--- src/rtl/weighted_rr_arbiter_if.sv ---
// Request/grant bundle for the weighted round-robin arbiter.
// The requester side drives req/weight/gnt_ready; the arbiter drives the grant.
interface weighted_rr_arbiter_if #(
   parameter int unsigned NUM_REQUESTS = 4,
   parameter int unsigned WEIGHT_W     = 4
);
   localparam int unsigned IDX_W = (NUM_REQUESTS > 1) ? $clog2(NUM_REQUESTS) : 1;

   logic [NUM_REQUESTS-1:0]          req;
   logic [NUM_REQUESTS*WEIGHT_W-1:0] weight;
   logic                             gnt_ready;
   logic                             gnt_valid;
   logic [IDX_W-1:0]                 gnt;
   logic [NUM_REQUESTS-1:0]          gnt_onehot;

   modport master (
      output req,
      output weight,
      output gnt_ready,
      input  gnt_valid,
      input  gnt,
      input  gnt_onehot
   );

   modport slave (
      input  req,
      input  weight,
      input  gnt_ready,
      output gnt_valid,
      output gnt,
      output gnt_onehot
   );
endinterface

--- src/rtl/weighted_rr_arbiter.sv ---
// Weighted round-robin arbiter with a registered, sticky grant.
// A selected owner keeps the grant for up to eff_weight accepted transfers while it
// keeps requesting; then the search pointer moves past it. Zero weight counts as 1.
module weighted_rr_arbiter #(
   parameter int unsigned NUM_REQUESTS = 4,
   parameter int unsigned WEIGHT_W     = 4
) (
   input logic                 clk,
   input logic                 rst_n,
   weighted_rr_arbiter_if.slave bus
);
   localparam int unsigned IDX_W = (NUM_REQUESTS > 1) ? $clog2(NUM_REQUESTS) : 1;
   localparam logic [IDX_W-1:0] LAST_IDX = IDX_W'(NUM_REQUESTS - 1);

   typedef enum logic {StIdle, StGrant} state_e;

   state_e                  state_q, state_d;
   logic [IDX_W-1:0]        ptr_q, ptr_d;
   logic [IDX_W-1:0]        owner_q, owner_d;
   logic [WEIGHT_W-1:0]     credit_q, credit_d;
   logic [NUM_REQUESTS-1:0] onehot_q, onehot_d;

   logic [WEIGHT_W-1:0]     weight_arr [NUM_REQUESTS];
   logic [IDX_W-1:0]        rot_ptr;
   logic [IDX_W-1:0]        scan_start;
   logic [IDX_W-1:0]        winner;
   logic                    winner_found;
   logic [WEIGHT_W-1:0]     win_weight;
   logic [WEIGHT_W-1:0]     win_credit;

   // Unpack the flat weight bus into per-requester fields.
   always_comb begin : unpack_weights
      for (int unsigned i = 0; i < NUM_REQUESTS; i++) begin
         weight_arr[i] = bus.weight[i*WEIGHT_W +: WEIGHT_W];
      end
   end

   // Pointer that follows the current owner, wrapping after the last requester.
   always_comb begin : rotate_ptr
      rot_ptr = (owner_q == LAST_IDX) ? '0 : owner_q + 1'b1;
   end

   // Circular scan for the first active request; at rotation the scan already starts
   // past the owner so the new grant lands in the same cycle the pointer moves.
   always_comb begin : scan
      int unsigned idx;
      idx          = 0;
      scan_start   = (state_q == StGrant) ? rot_ptr : ptr_q;
      winner       = '0;
      winner_found = 1'b0;
      for (int unsigned k = 0; k < NUM_REQUESTS; k++) begin
         idx = 32'(scan_start) + k;
         if (idx >= NUM_REQUESTS) begin
            idx = idx - NUM_REQUESTS;
         end
         if (!winner_found && bus.req[IDX_W'(idx)]) begin
            winner       = IDX_W'(idx);
            winner_found = 1'b1;
         end
      end
   end

   // Re-grants left for a newly selected owner: eff_weight - 1, zero weight acting as 1.
   always_comb begin : credit_calc
      win_weight = weight_arr[winner];
      win_credit = (win_weight == '0) ? '0 : win_weight - 1'b1;
   end

   // Next-state logic: idle pickup, sticky hold, burst re-grant, or rotation.
   always_comb begin : fsm_next
      state_d  = state_q;
      ptr_d    = ptr_q;
      owner_d  = owner_q;
      credit_d = credit_q;
      onehot_d = onehot_q;
      unique case (state_q)
         StIdle: begin
            if (winner_found) begin
               state_d          = StGrant;
               owner_d          = winner;
               credit_d         = win_credit;
               onehot_d         = '0;
               onehot_d[winner] = 1'b1;
            end
         end
         StGrant: begin
            if (bus.gnt_ready) begin
               if ((credit_q != '0) && bus.req[owner_q]) begin
                  credit_d = credit_q - 1'b1;
               end else begin
                  // Leftover credit is dropped here whether or not anyone requests.
                  ptr_d = rot_ptr;
                  if (winner_found) begin
                     owner_d          = winner;
                     credit_d         = win_credit;
                     onehot_d         = '0;
                     onehot_d[winner] = 1'b1;
                  end else begin
                     state_d  = StIdle;
                     credit_d = '0;
                     onehot_d = '0;
                  end
               end
            end
         end
         default: begin
            state_d = StIdle;
         end
      endcase
   end

   // State register; reset clears all burst state without waiting for a clock.
   always_ff @(posedge clk or negedge rst_n) begin : fsm_regs
      if (!rst_n) begin
         state_q  <= StIdle;
         ptr_q    <= '0;
         owner_q  <= '0;
         credit_q <= '0;
         onehot_q <= '0;
      end else begin
         state_q  <= state_d;
         ptr_q    <= ptr_d;
         owner_q  <= owner_d;
         credit_q <= credit_d;
         onehot_q <= onehot_d;
      end
   end

   // Outputs come straight from registers: no path from req or gnt_ready.
   assign bus.gnt_valid  = (state_q == StGrant);
   assign bus.gnt        = owner_q;
   assign bus.gnt_onehot = onehot_q;
endmodule

--- src/flat_wrapper.sv ---
// flat-port wrapper written by rule: the top's interface ports become plain ports
module weighted_rr_arbiter_flat 
#(
   parameter int unsigned NUM_REQUESTS = 4,
   parameter int unsigned WEIGHT_W     = 4
)
  (clk, rst_n, bus_req, bus_weight, bus_gnt_ready, bus_gnt_valid, bus_gnt, bus_gnt_onehot);
  weighted_rr_arbiter_if #(.NUM_REQUESTS(NUM_REQUESTS), .WEIGHT_W(WEIGHT_W)) bus_i ();
  input logic clk;
  input logic rst_n;
  input wire logic [$bits(bus_i.req)-1:0] bus_req;
  input wire logic [$bits(bus_i.weight)-1:0] bus_weight;
  input wire logic [$bits(bus_i.gnt_ready)-1:0] bus_gnt_ready;
  output wire logic [$bits(bus_i.gnt_valid)-1:0] bus_gnt_valid;
  output wire logic [$bits(bus_i.gnt)-1:0] bus_gnt;
  output wire logic [$bits(bus_i.gnt_onehot)-1:0] bus_gnt_onehot;
  assign bus_i.req = bus_req;
  assign bus_i.weight = bus_weight;
  assign bus_i.gnt_ready = bus_gnt_ready;
  assign bus_gnt_valid = bus_i.gnt_valid;
  assign bus_gnt = bus_i.gnt;
  assign bus_gnt_onehot = bus_i.gnt_onehot;
  weighted_rr_arbiter #(.NUM_REQUESTS(NUM_REQUESTS), .WEIGHT_W(WEIGHT_W)) u_core (.clk(clk), .rst_n(rst_n), .bus(bus_i));
endmodule
--- config.mk ---
export PLATFORM = ihp-sg13g2
export DESIGN_NAME = weighted_rr_arbiter_flat
export DESIGN_NICKNAME = d
export VERILOG_FILES = /design/src/rtl/weighted_rr_arbiter_if.sv /design/src/rtl/weighted_rr_arbiter.sv /design/src/flat_wrapper.sv
export SDC_FILE = /design/constraint.sdc
export NUM_CORES = 1
export LEC_CHECK = 0
export ABC_AREA = 1
export BUFFER_PORTS_ARGS = -buffer_cell sg13g2_buf_2
export CORE_MARGIN = 35
export CORE_UTILIZATION = 49
export DETAILED_ROUTE_END_ITERATION = 10
export PLACE_DENSITY = 0.78
export SYNTH_ARGS = -nofsm -noshare
export SYNTH_HDL_FRONTEND = slang
export SYNTH_SLANG_ARGS = --single-unit
--- constraint.sdc ---
create_clock -name clk -period 1.95 [get_ports clk]
set_input_delay 0.2925 -clock clk [delete_from_list [all_inputs] [get_ports clk]]
set_output_delay 0.2925 -clock clk [all_outputs]
set_load 0.01 [all_outputs]
--- ihp-sg13g2_excerpts/config.mk ---
# Some lines of ihp-sg13g2/config.mk
# The design's config.mk overrides what is set with ?=.
export DONT_USE_CELLS += \
sg13g2_lgcp_1 \
sg13g2_sighold \
sg13g2_slgcp_1 \
sg13g2_dfrbp_2
export MIN_ROUTING_LAYER    ?= Metal2
export MAX_ROUTING_LAYER    ?= Metal5
--- ihp-sg13g2_excerpts/tech.lef ---
# Some lines of ihp-sg13g2/lef/sg13g2_tech.lef
LAYER Metal2
  TYPE ROUTING ;
  DIRECTION VERTICAL ;
  PITCH 0.48 ;
  WIDTH 0.20 ;
END Metal2
LAYER Metal3
  TYPE ROUTING ;
  DIRECTION HORIZONTAL ;
  PITCH 0.42 ;
  WIDTH 0.20 ;
END Metal3
LAYER Metal4
  TYPE ROUTING ;
  DIRECTION VERTICAL ;
  PITCH 0.48 ;
  WIDTH 0.20 ;
END Metal4
LAYER Metal5
  TYPE ROUTING ;
  DIRECTION HORIZONTAL ;
  PITCH 0.42 ;
  WIDTH 0.20 ;
END Metal5
# Some lines of ihp-sg13g2/lef/sg13g2_stdcell.lef
SITE CoreSite
  CLASS CORE ;
  SIZE 0.48 BY 3.78 ;
END CoreSite
--- ihp-sg13g2_excerpts/setRC.tcl ---
# Some lines of ihp-sg13g2/setRC.tcl
# Resistance in kohm and capacitance in pF, per um of wire. Final timing uses extracted values instead.
set_layer_rc -layer Metal2 -resistance 2.53519E-03 -capacitance 1.69121E-04
set_layer_rc -layer Metal3 -resistance 1.54329E-03 -capacitance 1.82832E-04
set_layer_rc -layer Metal4 -resistance 6.31424E-04 -capacitance 1.66454E-04
set_layer_rc -layer Metal5 -resistance 6.84051E-04 -capacitance 8.57431E-05
set_wire_rc -signal -resistance 2.07259E-03 -capacitance 1.73072E-04
set_wire_rc -clock -resistance 2.48603E-03 -capacitance 1.44812E-04
--- ihp-sg13g2_excerpts/cells.lib ---
/* Excerpt of the cell library that the flow read, with its values unchanged. Cells: for some kinds
   of gate, the type with the most instances after synthesis of run 1. Some cells of the worst setup
   path after synthesis of run 1 are included. Delay tables are given for some arcs of that path,
   cut to the rows and columns near its slews and loads. Other cells, attributes and tables are
   omitted. */
/* ihp-sg13g2/lib/sg13g2_stdcell_typ_1p20V_25C.lib */
library (sg13g2_stdcell_typ_1p20V_25C) {
  delay_model : table_lookup;
  capacitive_load_unit (1,pf);
  leakage_power_unit : "1pW";
  time_unit : "1ns";
  voltage_unit : "1V";
  nom_temperature : 25;
  nom_voltage : 1.2;
  operating_conditions (sg13g2_stdcell_typ_1p20V_25C) {
    process : 1;
    temperature : 25;
    voltage : 1.2;
  }
  lu_table_template (TIMING_DELAY_7x7ds1) {
    variable_1 : input_net_transition;
    variable_2 : total_output_net_capacitance;
  }
  cell (sg13g2_and2_1) {
    area : 9.072;
    pin (X) {
      direction : "output";
      function : "(A*B)";
      timing () {
        related_pin : "B";
        timing_sense : positive_unate;
        timing_type : combinational;
        cell_fall (TIMING_DELAY_7x7ds1) {
          index_1 ("0.0186, 0.0966");
          index_2 ("0.001, 0.0234, 0.039");
          values ( \
            "0.0614448, 0.117965, 0.153018", \
            "0.0973659, 0.155017, 0.190214" \
          );
        }
      }
    }
    pin (A) {
      direction : "input";
      capacitance : 0.00254256;
      rise_capacitance : 0.00254437;
      fall_capacitance : 0.00254074;
    }
    pin (B) {
      direction : "input";
      capacitance : 0.00253612;
      rise_capacitance : 0.0025895;
      fall_capacitance : 0.00248274;
    }
  }
  cell (sg13g2_buf_8) {
    area : 23.5872;
    pin (X) {
      direction : "output";
      function : "A";
      timing () {
        related_pin : "A";
        timing_sense : positive_unate;
        timing_type : combinational;
        cell_fall (TIMING_DELAY_7x7ds1) {
          index_1 ("0.0186, 0.0966");
          index_2 ("0.001, 0.1872");
          values ( \
            "0.0630408, 0.128584", \
            "0.100198, 0.166951" \
          );
        }
      }
    }
    pin (A) {
      direction : "input";
      capacitance : 0.00856578;
      rise_capacitance : 0.00870885;
      fall_capacitance : 0.00842272;
    }
  }
  cell (sg13g2_nand2_1) {
    area : 7.2576;
    cell_leakage_power : 81.2456;
    pin (Y) {
      direction : "output";
      function : "!(A*B)";
    }
    pin (A) {
      direction : "input";
      capacitance : 0.00288593;
      rise_capacitance : 0.00292764;
      fall_capacitance : 0.00284422;
    }
    pin (B) {
      direction : "input";
      capacitance : 0.00297812;
      rise_capacitance : 0.00309603;
      fall_capacitance : 0.0028602;
    }
  }
  cell (sg13g2_nand3_1) {
    area : 9.072;
    pin (Y) {
      direction : "output";
      function : "!(A*B*C)";
      timing () {
        related_pin : "A";
        timing_sense : negative_unate;
        timing_type : combinational;
        cell_rise (TIMING_DELAY_7x7ds1) {
          index_1 ("0.0186, 0.0966, 0.174, 0.3294");
          index_2 ("0.001, 0.0234, 0.039");
          values ( \
            "0.0256186, 0.0893872, 0.132626", \
            "0.0492942, 0.132368, 0.176997", \
            "0.0610425, 0.166523, 0.216295", \
            "0.0764684, 0.219743, 0.282208" \
          );
        }
      }
    }
    pin (A) {
      direction : "input";
      capacitance : 0.00287977;
      rise_capacitance : 0.00291574;
      fall_capacitance : 0.0028438;
    }
    pin (B) {
      direction : "input";
      capacitance : 0.00300949;
      rise_capacitance : 0.00311491;
      fall_capacitance : 0.00290407;
    }
    pin (C) {
      direction : "input";
      capacitance : 0.00297917;
      rise_capacitance : 0.00310025;
      fall_capacitance : 0.00285809;
    }
  }
  cell (sg13g2_nor2_1) {
    area : 7.2576;
    cell_leakage_power : 82.9235;
    pin (Y) {
      direction : "output";
      function : "!(A+B)";
    }
    pin (A) {
      direction : "input";
      capacitance : 0.00304068;
      rise_capacitance : 0.00301218;
      fall_capacitance : 0.00306918;
    }
    pin (B) {
      direction : "input";
      capacitance : 0.00291906;
      rise_capacitance : 0.00299277;
      fall_capacitance : 0.00284534;
    }
  }
  cell (sg13g2_nor2_2) {
    area : 10.8864;
    pin (Y) {
      direction : "output";
      function : "!(A+B)";
      timing () {
        related_pin : "B";
        timing_sense : negative_unate;
        timing_type : combinational;
        cell_rise (TIMING_DELAY_7x7ds1) {
          index_1 ("0.0186, 0.0966");
          index_2 ("0.001, 0.0234, 0.039");
          values ( \
            "0.0310609, 0.0993172, 0.144975", \
            "0.0515849, 0.133242, 0.179925" \
          );
        }
      }
    }
    pin (A) {
      direction : "input";
      capacitance : 0.00580332;
      rise_capacitance : 0.0057576;
      fall_capacitance : 0.00584904;
    }
    pin (B) {
      direction : "input";
      capacitance : 0.00560432;
      rise_capacitance : 0.00575112;
      fall_capacitance : 0.00545751;
    }
  }
  cell (sg13g2_o21ai_1) {
    area : 9.072;
    cell_leakage_power : 126.64;
    pin (Y) {
      direction : "output";
      function : "!((A1+A2)*B1)";
      timing () {
        related_pin : "A1";
        timing_sense : negative_unate;
        timing_type : combinational;
        cell_rise (TIMING_DELAY_7x7ds1) {
          index_1 ("0.0186, 0.0966, 0.174");
          index_2 ("0.001, 0.0234, 0.039");
          values ( \
            "0.0668415, 0.223627, 0.330984", \
            "0.0953483, 0.256032, 0.363672", \
            "0.113884, 0.283765, 0.391799" \
          );
        }
      }
    }
    pin (A1) {
      direction : "input";
      capacitance : 0.00337155;
      rise_capacitance : 0.00346418;
      fall_capacitance : 0.00327892;
    }
    pin (A2) {
      direction : "input";
      capacitance : 0.0033406;
      rise_capacitance : 0.00352754;
      fall_capacitance : 0.00315366;
    }
    pin (B1) {
      direction : "input";
      capacitance : 0.00320963;
      rise_capacitance : 0.00329962;
      fall_capacitance : 0.00311964;
    }
  }
}
After elaboration in Yosys (flattened, before gate mapping)

Index checks and enable logic that the tools add are counted.

Register bits: 13
Latch bits: 0
RAM bits: 0
Memory bits (read-only): 0
Input port bits: 23
Output and inout port bits: 7
Word-level logic and storage cells: 96
Memories kept: 0

Add/subtract/negate cells: 10
$mul: 0
Divide/modulo/power cells: 0
$lt $le $gt $ge: 12
Eq/ne operators: 4
Shift-type cells: 0
Mux-type cells: 48
Bitwise gates (word level): 3
Reduce and logical (&&, ||, !) cells: 14

Operators with widths:

| kind                | number |
|---|---|
| $mux 4              | 11 |
| $mux 2              | 13 |
| $lt 2x3->1 const B  | 6 |
| $pmux 4 s2          | 2 |
| $mux 1              | 13 |
| $ge 3x3->1 const B  | 4 |
| $bmux 1 s2          | 5 |
| $bmux 4 s2          | 1 |
| $sub 2x1->2 const B | 4 |
| $sub 4x1->4 const B | 2 |
| $add 2x2->3 const B | 2 |
| $reduce_and 3->1    | 2 |
| $logic_and 1x1->1   | 5 |
| $logic_not 4->1     | 1 |
| $ne 2x2->1 const B  | 2 |
| $pmux 2 s2          | 1 |
| $reduce_and 2->1    | 2 |
| $reduce_bool 4->1   | 1 |
| $add 2x1->3 const B | 1 |
| $ge 2x3->1 const B  | 1 |
| $logic_not 1->1     | 3 |
| $not 2->3           | 1 |
| $add 2x1->2 const B | 1 |
| $demux 1 s2         | 1 |
| 5 further kinds     | 6 |

Logic depth before layout (Yosys ltp)

Gate-level depths: netlist of run 1.

Depth in word-level cells: 27
Mapped depth: 22
Mapped depth without buffers: 20

Worst setup path before layout of run 1

No wires, ideal clock.

Path kind: register to register
Start point: register u_core.state_q, in the netlist u_core.bus.gnt_valid
End point: register u_core.credit_q[2]
Setup time: 123 ps
Arrival time: 1731 ps
Required time: 1827 ps
Path slack: 97 ps
Cell stages (with the launch flop): 17
Buffers on the path: 1
Period minus slack after synthesis: 1853 ps
Cells stage by stage: dfrbpq_1 buf_8 o21ai_1 nor2_1 nor2_2 nand2b_2 and2_1 o21ai_1 nand2_2 nand3_1 nand2_1 nor2_2 nand3_1 nand2_1 nand2_2 nand2_1 a21oi_1

Word-level cells in the longest chain between the ends: 25
Elaborated cells on any way between the ends: 54
Classes of those cells: 8 x add/sub; 4 x order compare; 2 x eq/ne; 30 x mux; 2 x bitwise; 8 x reduce/logical

Ends and longest elaborated chain:

| what                                                                 | RTL line                   | text |
|---|---|---|
| start: declaration                                                   | weighted_rr_arbiter.sv:17  | `state_e state_q, state_d;` |
| start signal: assignment                                             | weighted_rr_arbiter.sv:115 | `state_q <= StIdle;` |
| start signal: assignment                                             | weighted_rr_arbiter.sv:121 | `state_q <= state_d;` |
| parallel branches: the longest is 25 deep, another holds $add 2x1->3 | --                         |  |
| end signal: assignment                                               | weighted_rr_arbiter.sv:124 | `credit_q <= credit_d;` |
| end: declaration                                                     | weighted_rr_arbiter.sv:20  | `logic [WEIGHT_W-1:0] credit_q, credit_d;` |

Several ways; the timed one is not identified. The select of a mux whose other input is x is not followed.
A chain may end at the register's enable or synchronous reset.

Worst setup path after layout of run 1

Start point: register u_core.owner_q[0], in the netlist u_core.bus.gnt[0]
End point: register u_core.credit_q[2]

Word-level cells in the longest chain between the ends: 27
Elaborated cells on any way between the ends: 58
Classes of those cells: 9 x add/sub; 4 x order compare; 2 x eq/ne; 33 x mux; 1 x bitwise; 9 x reduce/logical

Ends and longest elaborated chain:

| what                                                                 | RTL line                   | text |
|---|---|---|
| start: declaration                                                   | weighted_rr_arbiter.sv:19  | `logic [IDX_W-1:0] owner_q, owner_d;` |
| start signal: assignment                                             | weighted_rr_arbiter.sv:123 | `owner_q <= owner_d;` |
| parallel branches: the longest is 27 deep, another holds $add 2x1->3 | --                         |  |

Several ways; the timed one is not identified. The select of a mux whose other input is x is not followed.

The excerpt's cells in the synthesized netlist of run 1

Cells by type:

| cell type                     | number | area (um2) |
|---|---|---|
| nand2_1                       | 51     | 370.1 |
| nor2_1                        | 20     | 145.2 |
| nand3_1                       | 17     | 154.2 |
| o21ai_1                       | 14     | 127.0 |
| nor2_2                        | 5      | 54.4 |
| buf_8                         | 1      | 23.6 |
| and2_1                        | 1      | 9.1 |
| types not in the excerpt (14) | 62     | 1097.7 |
| all cells                     | 171    | 1981.3 |

Slew, load and delay along the worst setup path after synthesis of run 1

No wires, ideal clock.

Path kind: register to register
Launch clock arrival: 0.0000 ns

Arc by arc:

| cell type | timing arc | edge in and out | input transition (ns) | load capacitance (pF) | arc delay (ns) | output arrival (ns) |
|---|---|---|---|---|---|---|
| dfrbpq_1  | CLK to Q   | rise to fall    | 0.0000                | 0.0184                | 0.1879         | 0.1879 |
| buf_8     | A to X     | fall to fall    | 0.0644                | 0.0268                | 0.0941         | 0.2820 |
| o21ai_1   | A1 to Y    | fall to rise    | 0.0271                | 0.0237                | 0.2295         | 0.5115 |
| nor2_1    | B to Y     | rise to fall    | 0.2650                | 0.0058                | 0.0892         | 0.6007 |
| nor2_2    | A to Y     | fall to rise    | 0.0669                | 0.0086                | 0.0782         | 0.6789 |
| nand2b_2  | B to Y     | rise to fall    | 0.0574                | 0.0053                | 0.0486         | 0.7274 |
| and2_1    | B to X     | fall to fall    | 0.0361                | 0.0090                | 0.0899         | 0.8173 |
| o21ai_1   | A1 to Y    | fall to rise    | 0.0396                | 0.0215                | 0.2192         | 1.0366 |
| nand2_2   | B to Y     | rise to fall    | 0.2444                | 0.0341                | 0.1844         | 1.2210 |
| nand3_1   | A to Y     | fall to rise    | 0.1354                | 0.0031                | 0.0640         | 1.2850 |
| nand2_1   | B to Y     | rise to fall    | 0.0498                | 0.0055                | 0.0644         | 1.3494 |
| nor2_2    | B to Y     | fall to rise    | 0.0484                | 0.0144                | 0.0828         | 1.4322 |
| nand3_1   | C to Y     | rise to fall    | 0.0806                | 0.0058                | 0.1073         | 1.5395 |
| nand2_1   | A to Y     | fall to rise    | 0.0826                | 0.0057                | 0.0571         | 1.5966 |
| nand2_2   | A to Y     | rise to fall    | 0.0457                | 0.0085                | 0.0528         | 1.6493 |
| nand2_1   | A to Y     | fall to rise    | 0.0424                | 0.0030                | 0.0354         | 1.6847 |
| a21oi_1   | A1 to Y    | rise to fall    | 0.0310                | 0.0014                | 0.0460         | 1.7307 |

Arrival time: 1.7307 ns
Required time: 1.8273 ns
Path slack: 0.0966 ns

==> key figures, run 1 <==
Run status
  – Run status: finished with violations
  – Failing checks: negative setup slack

Global route
  – GR Util All Layers: 0.0376
  – First-pass GRT wire length: 7860 um
  – Largest net degree at the start of global routing: 9
  – Grt ovf: 0
  – Initial antenna violation count: 0
  – Vias in the first global route: 1,255

Synth
  – Mapped Cells: 171
  – Synthesized Nets: 194
  – Seq/Total Area, Yosys: 0.321
  – Dominant cell by count in the synthesized netlist: nand2_1
  – Synth Flop Type: dfrbpq_1
  – Yosys top cell by area: dfrbpq_1
  – Mean Syn Cell Area: 11.6 um2
  – Synth top area cells: dfrbpq_1 32%, nand2_1 19%, nand3_1 7.8%
  – Ys Warns: 1
  – Synth top area share: 0.321
  – Flip-flop and latch count after synthesis: 13
  – Synth Cell Area: 1980 um2
  – Yosys cell types: 21
  – Most frequent cells after synthesis: 51 x nand2_1, 20 x nor2_1, 17 x nand3_1

Timing
  – Total negative slack: -0.154 ns
  – Clock skew: 0.0103 ns
  – Max-slew violations: 0
  – Worst Slack Setup Final: -0.0593 ns
  – Max Freq: 0.498 GHz
  – Min Tclk post-route: 2.01 ns
  – Slew @ Worst Pin: 0.225 ns
  – Max-fanout violation count: 0
  – Rel. slew slack: 0.910
  – RSZ-0062 raised after global routing: yes
  – Setup Viol. Count Final: 4
  – Period utilization: 1.03
  – Hold Vio Cnt, Final: 0

Layout
  – Fin area: 2640 um2
  – Area delta synth->final: 33.2%
  – # diodes: 0
  – Cell Count, Final, Fillers Out: 232
  – Fill count: 203
  – Final Util: 0.688
  – Share of layout cells above drive strength 1: 0.349
  – Total Nets Final: 256

Setup path
  – Reg2reg end: u_core.credit_q[2]
  – Reg2reg start: u_core.bus.gnt[0]
  – Setup CP Type: reg -> reg
  – Crit path launch: u_core.bus.gnt[0]
  – CP endpoint: u_core.credit_q[2]
  – Worst R2R Setup Slack: -0.06 ns
  – Setup crit start kind: register
  – Critical path data required time: 2.01 ns
  – CP Capture Type: register
  – R2r worst-path depth: 19
  – CP Max Fanout: 6
  – Worst Path Arrival: 2.06 ns

Hold path
  – HP Class: reg -> reg
  – Worst hold path cell count: 2

Clocking
  – Htree depth: 1
  – Hold_buf cts: 0
  – CTS tree: done
  – TritonCTS buffer count: 3
  – CTS root buf: buf_2
  – Worst-Skew Late Latency: 0.17 ns
  – CTS sink cnt: 13
  – Max clock buf depth: 2
  – Reg clk slew, reported paths: 0.08 ns

Routing
  – Drt pass-1 iters: 4
  – Drt drc: 0
  – Vias per std cell: 5.85
  – DR vias: 1,358
  – Antenna viol nets, final: 0
  – Post-Route WL: 5200 um
  – Initial DRC Count: 58
  – Routed WL per cell: 22.4 um

Placed design
  – Placed insts: 212
  – DP Area: 2330 um2
  – Post-DP HPWL: 4140 um
  – RD Place Congestion: 0.518
  – Port Buffers: 29

Die
  – Num rows: 16
  – DIE HEIGHT: 134 um
  – Placeable Area: 3830 um2
  – Die Wd: 134 um
  – Tapcells: 0
  – Num ports: 30
  – Initial Utilization: 0.517
  – Die ar.: 17,800 um2

Job
  – Maximum capacitance violations: 0
==> area by class of cell <==
class                      count  area [um2]  area share
timing repair buffer          59         572       0.217
multi-input combinational    142        1310       0.496
clock inverter                 1        5.44     0.00206
inverter                      14        81.6      0.0309
clock buffer                   3        27.2      0.0103
sequential                    13         644       0.244
==> placed cells by master, fill, tap and decap left out, types with 4 or more instances in the layout <==
cell type  count
buf_8          5
buf_1         20
nor2_1        14
dfrbpq_1       9
o21ai_1       14
buf_2         37
dfrbpq_2       4
nand2_1       41
a21oi_1        9
nand3_1       17
nand4_1        6
inv_1         12
nand2_2       14
nor2_2        11
==> per-layer routing <==
metal,vias to the layer above,wire length (um),track usage
Metal1,692,-,-
Metal2,610,2750,0.0955
Metal3,56,2270,0.0588
Metal4,0,189,0
Metal5,-,0,0
==> cells by family after synthesis <==
kind of cell | after synthesis | synth area share
AO/OA/AOI/OAI | 25 | 0.114
XOR/XNOR | 2 | 0.0147
buffers and inverters | 16 | 0.0577
flip-flops | 13 | 0.321
multiplexers | 2 | 0.0183
AND/OR/NAND/NOR | 113 | 0.473
==> repair_timing <==
| action | 4_1_cts | 5_1_grt |
|---|---|---|
| hold endpoints to repair | 0 | 0 |
| resized for setup | 8 | 28 |
| setup endpoints to repair | 4 | 7 |
| pin swaps | 5 | 13 |
| cloned | 0 | 0 |
| setup buffers | 3 | 13 |
==> metrics by stage <==
step                hold WS (ns)  setup WS, ns
floorplan                  0.268        0.0966
global placement           0.282        0.0518
detailed placement         0.290        -0.110
CTS                        0.312        0.0143
global route               0.330        -0.176
finish                     0.307       -0.0593
==> how the worst min path moves through the flow <==
| stage | from | endpoint | slack [ns] |
|---|---|---|---|
| 6_report | u_core.bus.gnt_onehot[0] | u_core.bus.gnt_onehot[0] | 0.31 |
| 5_1_grt | u_core.bus.gnt_onehot[0] | u_core.bus.gnt_onehot[0] | 0.33 |
| 4_1_cts | u_core.bus.gnt_onehot[0] | u_core.bus.gnt_onehot[0] | 0.31 |
| 3_5_place_dp | u_core.ptr_q[1] | u_core.ptr_q[1] | 0.29 |
| 3_3_place_gp | u_core.ptr_q[1] | u_core.ptr_q[1] | 0.28 |
| 2_1_floorplan | u_core.ptr_q[1] | u_core.ptr_q[1] | 0.27 |
==> flip-flops by register name, indices dropped and copies added, names as in the netlist <==
signal and flops:
u_core.bus.gnt_onehot 4, u_core.credit_q 4, u_core.bus.gnt 2, u_core.ptr_q 2, u_core.bus.gnt_valid 1
==> critical path, stage by stage, from the launching register on <==
cell and delay [ns]:
dfrbpq_2 0.25, nand2_2 0.06, o21ai_1 0.05, buf_2 0.13, nand3_1 0.17, nand3_1 0.11, nand2_2 0.09, nor2b_2 0.08
nand3_1 0.11, nand2_2 0.06, nand2_2 0.08, buf_8 0.10, nand3_1 0.04, nand2_1 0.07, nor2_2 0.10, nand3_1 0.14
nand2_1 0.08, nand2_2 0.08, nand2_2 0.05, a21oi_2 0.05
Power of run 1 is left out: the tool's default activity adds up to more than one toggle a clock period on the data nets, which glitch-free logic cannot reach.
==> inputs of run 2 (changes only) <==
--- a/config.mk
+++ b/config.mk
@@ -11,6 +11,7 @@
 export CORE_UTILIZATION = 49
 export DETAILED_ROUTE_END_ITERATION = 10
 export PLACE_DENSITY = 0.78
+export SETUP_SLACK_MARGIN = 0.5
 export SYNTH_ARGS = -nofsm -noshare
 export SYNTH_HDL_FRONTEND = slang
 export SYNTH_SLANG_ARGS = --single-unit
==> run 2 against run 1 <==
The run still ends with negative setup slack unresolved; critical path depth did not move; setup slack improved by 0.0099 ns; sequential cell count did not move; critical path type unchanged; largest cell class unchanged; highest routed layer unchanged.
==> key figures, run 2 (same netlist as run 1, synthesis figures left out) <==
Run status
  – Run status: finished with violations
  – Failing checks: negative setup slack

Clocking
  – Hold_buf cts: 0
  – CTS root buf: buf_2
  – Max clock buf depth: 2
  – Reg clk slew, reported paths: 0.08 ns
  – CTS sink cnt: 13
  – Htree depth: 1
  – Worst-Skew Late Latency: 0.17 ns
  – TritonCTS buffer count: 3
  – CTS tree: done

Global route
  – Largest net degree at the start of global routing: 9
  – GR Util All Layers: 0.0403
  – Vias in the first global route: 1,292
  – Initial antenna violation count: 0
  – First-pass GRT wire length: 8310 um
  – Grt ovf: 0

Timing
  – Clock skew: 0.00750 ns
  – Max-slew violations: 0
  – Hold Vio Cnt, Final: 0
  – Max-fanout violation count: 0
  – Max Freq: 0.500 GHz
  – Rel. slew slack: 0.912
  – Setup Viol. Count Final: 4
  – Total negative slack: -0.0855 ns
  – RSZ-0062 raised after global routing: yes
  – Min Tclk post-route: 2.00 ns
  – Hold WS: 0.309 ns
  – Slew @ Worst Pin: 0.221 ns
  – Worst Slack Setup Final: -0.0494 ns
  – Period utilization: 1.03

Setup path
  – Buf/Inv on CP: 2
  – Setup crit start kind: register
  – Most frequent CP cell: nand2_2
  – CP Capture Type: register
  – Critical path data required time: 2.00 ns
  – Worst Path Arrival: 2.05 ns
  – CP Cell Sequence: buf_1 > nand3_1 > nand2_2 > nand2_2 > nand3_1 > nand2_2 > nor2b_2 > nand3_1 > nand2_2 > nand2_2 > buf_8 > nand3_1 > nand2_1 > nor2_2 > nand3_1 > nand2_2 > nand2_2 > nand2_2 > a21oi_2
  – Max incr delay on CP: 0.24 ns
  – Max stage delay cell, worst path: dfrbpq_2
  – Setup CP Type: reg -> reg
  – Worst R2R Setup Slack: -0.05 ns
  – CP Max Fanout: 7
  – Cell family with most CP delay: simple AND/OR/NAND/NOR gates

Routing
  – Initial DRC Count: 159
  – Drt drc: 0
  – Routed WL per cell: 23.1 um
  – Antenna viol nets, final: 0
  – DR vias: 1,439
  – Post-Route WL: 5650 um
  – Vias per std cell: 5.87
  – Drt pass-1 iters: 4

Die
  – DIE HEIGHT: 134 um
  – Num ports: 30
  – Die Wd: 134 um
  – Die ar.: 17,800 um2
  – Initial Utilization: 0.517
  – Num rows: 16
  – Placeable Area: 3830 um2
  – Tapcells: 0

Placed design
  – Port Buffers: 29
  – RD Place Congestion: 0.520
  – Post-DP HPWL: 3890 um

Hold path
  – HP Class: reg -> reg

Layout
  – Area delta synth->final: 37.3%
  – # diodes: 0
  – Commonest non-fill, non-tap cell in the layout: buf_2
  – Total Nets Final: 269
  – Share of layout cells above drive strength 1: 0.363
  – Commonest non-fill, non-tap cells in the layout: 40 x buf_2, 38 x nand2_1, 33 x buf_1

Job
  – Maximum capacitance violations: 0
## run 2: changes by cell type in the layout (fill, tap and decap cells not counted), moves of 3 or more
cell     change
buf_1       +13
nor2_1       -4
nor2_2       +4
buf_2        +3
buf_8        -3
nand2_1      -3
nand2_2      +3
## run 2: final timing paths
kind                                      start                  endpoint  cells past startpoint
setup / recovery           u_core.bus.gnt_valid        u_core.credit_q[2]                     19
hold / removal                  u_core.ptr_q[1]           u_core.ptr_q[1]                      2
setup reg to reg           u_core.bus.gnt_valid        u_core.credit_q[2]                     19
hold reg to reg                 u_core.ptr_q[1]           u_core.ptr_q[1]                      2
max in group asynchronous                 rst_n  u_core.bus.gnt_onehot[3]                      2
min in group asynchronous                 rst_n      u_core.bus.gnt_valid                      1
## run 2: final cells by class
class                   count  area, um2
flip-flops and latches     13        642
clock inverters             1       5.44
repair buffers             72        622
inverters                  14       83.5
clock buffers               3       27.2
fillers                   194       1110
multi-input cells         142       1340
## run 2: metal layers
metal   global-route usage  vias up  wire length (um)
Metal1                   -      719                 -
Metal5                   0        -                 0
Metal4                   0        0               385
Metal3              0.0584       87              2240
Metal2               0.108      633              3020
## run 2: what timing repair did
action | in CTS | in global routing
setup buffers | 30 | 6
endpoints found under the setup margin | 10 | 10
pin swaps | 16 | 9
gates resized for setup | 26 | 12
## run 2: worst min-delay path, cell delays in order (launching register included)
cell and delay [ns]:
dfrbpq_1 0.20, nand2_1 0.04, o21ai_1 0.04
## run 2: stage by stage
stage	instance area, um2	utilization	cells	worst slack, ns
final	2720	0.710	245	-0.0494
after global routing	2720	0.710	245	-0.228
after CTS	2640	0.689	239	0.114
after detailed placement	2290	0.597	205	-0.0859
after global placement	2290	0.597	205	0.0216
after floorplan	2000	-	171	0.124
Power of run 2 is left out for the same reason.
